## config.mk

```make
export PLATFORM = ihp-sg13g2
export DESIGN_NAME = mdu_ctrl
export DESIGN_NICKNAME = d
export VERILOG_FILES = /design/src/rtl/mdu_ctrl_pkg.sv /design/src/rtl/mdu_div_step.sv /design/src/rtl/mdu_ctrl.sv
export SDC_FILE = /design/constraint.sdc
export NUM_CORES = 2
export LEC_CHECK = 0
export BUFFER_PORTS_ARGS = -buffer_cell sg13g2_buf_4
export CAP_MARGIN = 20
export CELL_PAD_IN_SITES_DETAIL_PLACEMENT = 1
export CELL_PAD_IN_SITES_GLOBAL_PLACEMENT = 1
export CORE_MARGIN = 22
export CORE_UTILIZATION = 45
export DETAILED_ROUTE_END_ITERATION = 6
export PLACE_DENSITY_LB_ADDON = 0.1
export SLEW_MARGIN = 10
export SYNTH_ARGS = -nofsm -noshare
export SYNTH_HDL_FRONTEND = slang
export SYNTH_SLANG_ARGS = --single-unit
```

## constraint.sdc

```tcl
create_clock -name clk -period 10.75 [get_ports clk]
set_input_delay 2.15 -clock clk [delete_from_list [all_inputs] [get_ports clk]]
set_output_delay 2.15 -clock clk [all_outputs]
set_load 0.01 [all_outputs]
```

## src/rtl/mdu_ctrl_pkg.sv

```systemverilog
// rtl/mdu_ctrl_pkg.sv - shared op/state encodings and helpers for the multiply/divide controller
package mdu_ctrl_pkg;

  localparam int MDU_OP_W = 3;
  localparam int DIV_STEPS = 32;

  typedef enum logic [MDU_OP_W-1:0] {
    OP_MULT  = 3'd0,
    OP_MULTU = 3'd1,
    OP_DIV   = 3'd2,
    OP_DIVU  = 3'd3,
    OP_MADD  = 3'd4,
    OP_MADDU = 3'd5,
    OP_MSUB  = 3'd6,
    OP_MSUBU = 3'd7
  } mdu_op_e;

  typedef enum logic [1:0] {
    ST_IDLE = 2'd0,
    ST_MUL  = 2'd1,
    ST_DIV  = 2'd2,
    ST_DONE = 2'd3
  } mdu_state_e;

  function automatic logic is_div_op(input logic [MDU_OP_W-1:0] op);
    return (op == OP_DIV) || (op == OP_DIVU);
  endfunction

  function automatic logic is_signed_op(input logic [MDU_OP_W-1:0] op);
    return (op == OP_MULT) || (op == OP_DIV) || (op == OP_MADD) || (op == OP_MSUB);
  endfunction

  // Two's-complement magnitude; 0x80000000 maps to itself, which is the correct unsigned magnitude.
  function automatic logic [31:0] magnitude(input logic [31:0] v, input logic neg);
    return neg ? (~v + 32'd1) : v;
  endfunction

endpackage

```

## src/rtl/mdu_div_step.sv

```systemverilog
// rtl/mdu_div_step.sv - one radix-2 restoring division step
module mdu_div_step (
  input  logic [32:0] rem,
  input  logic        dividend_bit,
  input  logic [31:0] divisor,
  output logic [32:0] rem_next,
  output logic        quo_bit
);

  logic [33:0] shifted;
  logic [32:0] diff;

  always_comb begin
    shifted  = {rem, dividend_bit};
    quo_bit  = (shifted >= {2'b00, divisor});
    diff     = shifted[32:0] - {1'b0, divisor};
    rem_next = quo_bit ? diff : shifted[32:0];
  end

endmodule

```

## src/rtl/mdu_ctrl.sv

```systemverilog
// rtl/mdu_ctrl.sv - HI/LO multiply, multiply-accumulate and iterative divide controller
module mdu_ctrl
  import mdu_ctrl_pkg::*;
(
  input  logic                clk,
  input  logic                rst,
  input  logic                start,
  input  logic [MDU_OP_W-1:0] op,
  input  logic [31:0]         opa,
  input  logic [31:0]         opb,
  input  logic                cancel,
  input  logic [63:0]         hilo_rdata,
  output logic                stall,
  output logic                hilo_wen,
  output logic [63:0]         hilo_wdata
);

  mdu_state_e          state_q, state_d;
  logic                capture;
  logic [MDU_OP_W-1:0] op_q;
  logic [31:0]         opa_q, opb_q;
  logic [63:0]         hilo_q, result_q;
  logic [32:0]         rem_q, rem_nx;
  logic [31:0]         quo_q, quo_nx;
  logic [4:0]          cnt_q;
  logic                quo_bit;

  logic                signed_q, sign_a, sign_b;
  logic [31:0]         divisor;
  logic [63:0]         ext_a, ext_b, product, mul_result;
  logic [31:0]         quo_fix, rem_fix;
  logic [63:0]         div_result;

  always_comb begin
    signed_q = is_signed_op(op_q);
    sign_a   = signed_q & opa_q[31];
    sign_b   = signed_q & opb_q[31];
    divisor  = magnitude(opb_q, sign_b);

    ext_a   = signed_q ? {{32{opa_q[31]}}, opa_q} : {32'd0, opa_q};
    ext_b   = signed_q ? {{32{opb_q[31]}}, opb_q} : {32'd0, opb_q};
    product = ext_a * ext_b;

    case (op_q)
      OP_MADD, OP_MADDU: mul_result = hilo_q + product;
      OP_MSUB, OP_MSUBU: mul_result = hilo_q - product;
      default:           mul_result = product;
    endcase
  end

  mdu_div_step u_div_step (
    .rem          (rem_q),
    .dividend_bit (quo_q[31]),
    .divisor      (divisor),
    .rem_next     (rem_nx),
    .quo_bit      (quo_bit)
  );

  // The dividend shifts out of the top of quo_q while quotient bits shift in at the bottom.
  always_comb begin
    quo_nx  = {quo_q[30:0], quo_bit};
    quo_fix = (sign_a ^ sign_b) ? (~quo_nx + 32'd1) : quo_nx;
    rem_fix = sign_a ? (~rem_nx[31:0] + 32'd1) : rem_nx[31:0];
    if (opb_q == 32'd0) begin
      div_result = {opa_q, 32'hFFFF_FFFF};
    end else begin
      div_result = {rem_fix, quo_fix};
    end
  end

  always_ff @(posedge clk) begin
    if (rst) begin
      state_q <= ST_IDLE;
    end else begin
      state_q <= state_d;
    end
  end

  always_comb begin
    state_d  = state_q;
    stall    = 1'b0;
    hilo_wen = 1'b0;
    capture  = 1'b0;
    if (cancel) begin
      state_d = ST_IDLE;
    end else begin
      case (state_q)
        ST_IDLE: begin
          if (start) begin
            stall   = 1'b1;
            capture = 1'b1;
            state_d = is_div_op(op) ? ST_DIV : ST_MUL;
          end
        end
        ST_MUL: begin
          stall   = 1'b1;
          state_d = ST_DONE;
        end
        ST_DIV: begin
          stall = 1'b1;
          if (cnt_q == 5'(DIV_STEPS - 1)) begin
            state_d = ST_DONE;
          end
        end
        ST_DONE: begin
          hilo_wen = 1'b1;
          state_d  = ST_IDLE;
        end
        default: state_d = ST_IDLE;
      endcase
    end
  end

  always_ff @(posedge clk) begin
    if (rst) begin
      op_q     <= '0;
      opa_q    <= '0;
      opb_q    <= '0;
      hilo_q   <= '0;
      result_q <= '0;
      rem_q    <= '0;
      quo_q    <= '0;
      cnt_q    <= '0;
    end else if (capture) begin
      op_q   <= op;
      opa_q  <= opa;
      opb_q  <= opb;
      hilo_q <= hilo_rdata;
      rem_q  <= '0;
      quo_q  <= magnitude(opa, is_signed_op(op) & opa[31]);
      cnt_q  <= '0;
    end else if (cancel) begin
      cnt_q <= '0;
    end else if (state_q == ST_MUL) begin
      result_q <= mul_result;
    end else if (state_q == ST_DIV) begin
      rem_q <= rem_nx;
      quo_q <= quo_nx;
      if (cnt_q == 5'(DIV_STEPS - 1)) begin
        result_q <= div_result;
        cnt_q    <= '0;
      end else begin
        cnt_q <= cnt_q + 5'd1;
      end
    end
  end

  assign hilo_wdata = result_q;

endmodule
```

# Word-level counts from Yosys, hierarchy flattened
# Cells that the tools add are included.
[op_classes]
n_addsub = 8
mul = 1
n_lt_le_gt_ge = 1
n_eq_ne = 17
mux = 28
n_bitwise = 11
reduce_logical = 25
[op_table]
columns = ["operator", "count"]
rows = [
  ["$mux W64", 6],
  ["$mux W32", 8],
  ["$add A32 B1 Y32 const B", 4],
  ["$not A32 Y32", 4],
  ["$pmux W64 S2", 1],
  ["$add A64 B64 Y64", 1],
  ["$mul A64 B64 Y64", 1],
  ["$sub A64 B64 Y64", 1],
  ["$ge A34 B32 Y1", 1],
  ["$mux W33", 1],
  ["$sub A33 B32 Y33", 1],
  ["$logic_not A32 Y1", 1],
  ["$eq A3 B3 Y1 const B", 6],
  ["$reduce_or A2 Y1", 5],
  ["$eq A3 B2 Y1 const B", 3],
  ["$pmux W2 S4", 1],
  ["$logic_or A1 B1 Y1", 7],
  ["$logic_not A3 Y1", 2],
  ["$mux W1", 6],
  ["$mux W2", 3],
  ["$ne A2 B2 Y1 const B", 3],
  ["$reduce_and A3 Y1", 2],
  ["$reduce_bool A2 Y1", 3],
  ["$add A5 B1 Y5 const B", 1],
  ["13 further kinds", 19],
]
[word_totals]
reg_bits = 267
in_bits = 135
out_inout_bits = 66
elab_cells = 100

# Longest topological paths before layout
[logic_depth]
depth_word = 15
mapped_depth = 86

# Hierarchy
# From an unflattened synthesis, not the netlist that was laid out.
[unflattened]
cells_unflattened = 15180
hier_area_um2 = 161950.7
[by_module_without_submodules]
columns = ["module", "instances", "cells_per_inst", "area_per_inst_um2", "seq_area_each_um2"]
rows = [
  ["mdu_ctrl", 1, 14771, 157950.0, 13080.0],
  ["mdu_div_step", 1, 409, 4000.7, 0.0],
]

# Worst setup path after synthesis
# Ideal clock, no wire load.
[synth_timing]
path_kind = "reg2reg"
start = "register opa_q[1]"
end = "register result_q[63] (netlist: hilo_wdata[63])"
setup_time_ps = 127
t_arrival_ps = 8407
required_ps = 10623
setup_slack_ps = 2216
path_stages_with_launch = 84
path_buffers = 26
period_less_slack_ps = 8534
cell_sequence = "dfrbpq_1 -> buf_8 -> buf_8 -> and2_1 -> buf_4 -> and3_1 -> xnor2_1 -> xnor2_1 -> buf_2 -> xor2_1 -> buf_4 -> a21oi_1 -> o21ai_1 -> xnor2_1 -> buf_4 -> and3_1 -> buf_2 -> nand3b_1 -> [... 48 more ...] -> o21ai_1 -> a221oi_1 -> nor3_2 -> a221oi_1 -> nor2_2 -> o21ai_1 -> a21o_1 -> a21o_1 -> a21oi_1 -> o21ai_1 -> a21o_1 -> buf_4 -> a21o_1 -> a21o_1 -> buf_2 -> a221oi_1 -> o21ai_1 -> o21ai_1"
[synth_between]
elab_chain_len = 5
elab_cells_between_ends = 6
cone_classes = "add/sub: 2; mul: 1; mux: 3"
[synth_rtl]
columns = ["item", "line_no", "text"]
rows = [
  ["start: declaration", "mdu_ctrl.sv:21", "logic [31:0] opa_q, opb_q;"],
  ["start signal: assignment", "mdu_ctrl.sv:126", "opa_q <= opa;"],
  ["$mux W64 *", "mdu_ctrl.sv:40", "ext_a = signed_q ? {{32{opa_q[31]}}, opa_q} : {32'd0, opa_q};"],
  ["$mul A64 B64 Y64 *", "mdu_ctrl.sv:42", "product = ext_a * ext_b;"],
  ["$sub A64 B64 Y64 / $add A64 B64 Y64 (equally long branches)", "mdu_ctrl.sv:46, mdu_ctrl.sv:45", ""],
  ["$pmux W64 S2 *", "mdu_ctrl.sv:44", "case (op_q)"],
  ["$mux W64 *", "mdu_ctrl.sv:134", "end else if (state_q == ST_MUL) begin"],
  ["end signal: assignment", "mdu_ctrl.sv:135", "result_q <= mul_result;"],
  ["end signal: assignment", "mdu_ctrl.sv:140", "result_q <= div_result;"],
  ["end: declaration", "mdu_ctrl.sv:22", "logic [63:0] hilo_q, result_q;"],
]
# Mark *: on every way between the ends. The rest lies on a longest branch, timed or not.
# A chain may end at the register's enable or synchronous reset.

# Worst setup path in the final report
[layout_timing]
start = "register opa_q[3]"
end = "register result_q[63] (netlist: hilo_wdata[63])"
# The elaborated chain is that of the path after synthesis.

==> qor.txt <==
outcome - finished with violations
violated checks - max-fanout violations
power per unit of standard cell area - 30.1 nW/um^2
number of setup violations in the final report - 0
max-slew violation total from the final report - 0
Fill cells - 29090
Initial DRT Pass Iterations - 5
combined area of all synthesized cells - 166000 sq um
worst setup timing slack at the placement stage - -0.169 ns
Total Routing Usage GR - 15.3%
WL Metal4 - 42800 um
Clk pin slew, worst setup/hold paths - 0.03 ns
final-report hold violation count - 0
number of global-route vias before repair - 97489
first-pass GRT wire length - 760000 um
kind of path behind the tightest hold check - reg2reg
vias after detailed routing - 103319
Critical path origin - opa_q[3]$_SDFFE_PP0P_
Critical Path AT - 10.45 ns
post-route standard cell area excluding fillers - 166000 sq um
clk_skew - 0.0263 ns
overall die area - 425000 sq um
number of DRC violations after detailed-routing iteration 0 - 6911
transition time at the pin with the least slew margin - 0.876 ns
share of the yosys chip area belonging to registers - 7.87%
routed length per instance - 34.2 um
number of nets still failing antenna checks after routing - 0
RD Place Congestion - 0.568
relative slew slack - 65.0%
peak supply drop - 0.00181 V
MaxCap Viol Count - 0
die width - 652 um
initial standard-cell utilization of the core - 45.3%
pin count of the biggest net entering global routing - 9
TritonCTS clock tree - built
endpoint of the lowest-slack register-to-register path - hilo_wdata[63]$_SDFFE_PP0P_
initial antenna violation count - 9
area taken by flip-flops and latches - 13100 sq um
vertical extent of the die - 652 um
# rows - 160
Required @ worst endpoint - 10.94 ns
leftover overflow at the end of global routing - 0
WHS Path Cells - 2
proportion of layout cells with a drive suffix above 1 - 3.28%
Post-Synthesis Cells - 15499
root buffer cell - sg13g2_buf_16
yosys synthesis warning count - 1
maximum fanout encountered on the critical timing path - 8
final critical delay including setup and external delays - 10.26 ns
delay contributed by the slowest stage of the critical path - 0.27 ns
minimum setup slack in the final design - 0.495 ns
Worst setup SP type - flip-flop
total wire length after detailed routing - 528000 um
Worst Min Path Start - hilo_wdata[41]$_SDFFE_PP0P_
Leakage Power - 11600 nW
growth of design area from synthesis to finish - 0.0361%
number of top-level pins - 201
origin of the critical flop-to-flop path - opa_q[3]$_SDFFE_PP0P_
Setup Total Neg Slack - 0 ns
Critical-path top delay cell - sg13g2_xor2_1
Port Buffer Count - 200
number of nets in the finished design - 15567
combined area of the multi-input logic cells - 134000 sq um
number of cells traversed by the worst register-to-register path - 67
tap cells - 0
count of hold buffers inserted by post-cts repair - 0
slack of the worst reg-to-reg path - 0.49 ns
highest clock rate - 0.0975 GHz
Num CTS Buffers - 44
number of max-fanout violations in the final report - 1
crit path kind - reg2reg
source-to-sink clock delay at the later pin of the worst-skew pair - 0.33 ns
Metal2 WL - 265000 um
Core Region - 368000 sq um
final core area utilization - 45.3%
Vias/cell - 6.69
setup repair after global routing missed its margin - true
minimum hold slack - 0.300 ns
maximum count of clock buffers along a single path - 3
post-detailed-placement cell area - 161000 sq um
drc violations - 0
flip-flop and latch count after synthesis - 267
half-perimeter wire length after placement - 458000 um
kind of capture point of the worst setup path - flip-flop
count of H-tree levels built during CTS - 3
Yosys cell types - 39
WL Metal3 - 219000 um
most used cell, CP - sg13g2_o21ai_1
period utilization - 95.4%
average cell area after synthesis - 10.7 sq um
sink of the worst hold path - hilo_wdata[41]$_SDFFE_PP0P_
Most used DFF post-synth - sg13g2_dfrbpq_1
total number of clock tree sinks - 267
-- layout by cell type, fill, tap and decap left out, types with 13 or more instances in the layout --
cell type	Yosys	layout
sg13g2_a21o_1	341	341
sg13g2_a21oi_1	1245	1234
sg13g2_a21oi_2	20	31
sg13g2_a221oi_1	204	204
sg13g2_a22oi_1	280	280
sg13g2_and2_1	393	393
sg13g2_and3_1	92	92
sg13g2_and4_1	45	45
sg13g2_buf_1	1353	1134
sg13g2_buf_16	23	50
sg13g2_buf_2	287	123
sg13g2_buf_4	118	215
sg13g2_buf_8	92	23
sg13g2_dfrbpq_1	267	264
sg13g2_inv_1	374	375
sg13g2_mux2_1	91	91
sg13g2_nand2_1	2500	2495
sg13g2_nand2_2	8	13
sg13g2_nand2b_1	276	276
sg13g2_nand3_1	244	244
sg13g2_nand3b_1	50	50
sg13g2_nand4_1	204	204
sg13g2_nor2_1	1381	1379
sg13g2_nor2b_1	219	218
sg13g2_nor3_1	236	230
sg13g2_nor3_2	9	15
sg13g2_nor4_1	54	51
sg13g2_nor4_2	12	15
sg13g2_o21ai_1	1430	1430
sg13g2_or2_1	337	337
sg13g2_or3_1	80	80
sg13g2_or4_1	23	23
sg13g2_tiehi	1	267
sg13g2_xnor2_1	2431	2431
sg13g2_xor2_1	766	766
-- state kept, by name (all words and copies together) (netlist names) --
signal and count:
state_q 2, rem_q 33, op_q 3, opb_q 32, hilo_wdata 64, quo_q 32, cnt_q 5, hilo_q 64
opa_q 32
-- how the worst max path moves through the flow --
| stage | to | slack, ns |
|---|---|---|
| 2_1_floorplan | hilo_wdata[63]$_SDFFE_PP0P_ | 2.22 |
| 3_3_place_gp | hilo_wdata[63]$_SDFFE_PP0P_ | 0.11 |
| 3_5_place_dp | hilo_wdata[63]$_SDFFE_PP0P_ | -0.17 |
| 4_1_cts | hilo_wdata[63]$_SDFFE_PP0P_ | 0.04 |
| 5_1_grt | hilo_wdata[63]$_SDFFE_PP0P_ | -0.18 |
| 6_report | hilo_wdata[63]$_SDFFE_PP0P_ | 0.49 |
-- cell usage after synthesis (118+ instances only) --
cell type | n | share of area, %
sg13g2_a21o_1 | 341 | 2.6
sg13g2_a21oi_1 | 1245 | 6.8
sg13g2_a221oi_1 | 204 | 1.8
sg13g2_a22oi_1 | 280 | 1.8
sg13g2_and2_1 | 393 | 2.1
sg13g2_buf_1 | 1353 | 5.9
sg13g2_buf_2 | 287 | 1.6
sg13g2_buf_4 | 118 | 1.0
sg13g2_dfrbpq_1 | 267 | 7.9
sg13g2_inv_1 | 374 | 1.2
sg13g2_nand2_1 | 2500 | 11
sg13g2_nand2b_1 | 276 | 1.5
sg13g2_nand3_1 | 244 | 1.3
sg13g2_nand4_1 | 204 | 1.3
sg13g2_nor2_1 | 1381 | 6.0
sg13g2_nor2b_1 | 219 | 1.2
sg13g2_nor3_1 | 236 | 1.3
sg13g2_o21ai_1 | 1430 | 7.8
sg13g2_or2_1 | 337 | 1.8
sg13g2_xnor2_1 | 2431 | 21
sg13g2_xor2_1 | 766 | 6.7
-- area by class of cell --
type / instances / area share, %
antenna: 2 / 0.00654
clock buffer: 51 / 1.38
clock inverter: 3 / 0.0120
inverter: 377 / 1.24
multi-input combinational: 12981 / 80.5
sequential: 267 / 7.87
tie: 267 / 1.16
timing repair buffer: 1494 / 7.81
-- cells by family (layout without fill, tap and decap cells) --
family | after synthesis | count (layout) | synth area share (%)
xor+xnor | 3197 | 3197 | 27.9
other cells | 1 | 269 | 0.00436
simple gates | 6173 | 6173 | 30.6
compound gates | 3520 | 3520 | 21.0
flops | 267 | 267 | 7.87
mux | 91 | 91 | 0.993
buf+inv | 2250 | 1925 | 11.7
-- through the flow --
stage	instances	power [mW]
finish	15442	5.01
global route	15440	5.28
CTS	15176	4.91
detailed placement	15122	3.81
global placement	15122	3.73
floorplan	15765	3.23
-- report_power, final --
group	internal, mW	total [mW]	switching [mW]
logic	0.894	2.46	1.57
clock network	0.685	1.11	0.419
registers	1.39	1.43	0.0426
-- what timing repair did --
item                       4_1_cts  5_1_grt
setup buffers                    0      264
hold endpoints to repair         0        0
gates cloned                     0        0
pin swaps                        0      126
setup endpoints to repair        5       11
gates resized for setup          2       65
-- metal layers --
layer,up-vias,global-route usage [%],share of wire (%)
Metal3,4014,22.9,41
Metal5,-,0.0930,0.29
Metal2,49138,37.8,50
Metal1,50091,-,-
Metal4,76,2.01,8.1
-- critical path: cells and delay by family, from the launching register on --
family	cells	cell delay (ns)
AO/OA/AOI/OAI	36	5.02
XOR/XNOR	11	1.93
buffers and inverters	10	1.58
AND/OR/NAND/NOR	10	1.35
flip-flops	1	0.24
Note: power is estimated with default switching activity, not from simulation.
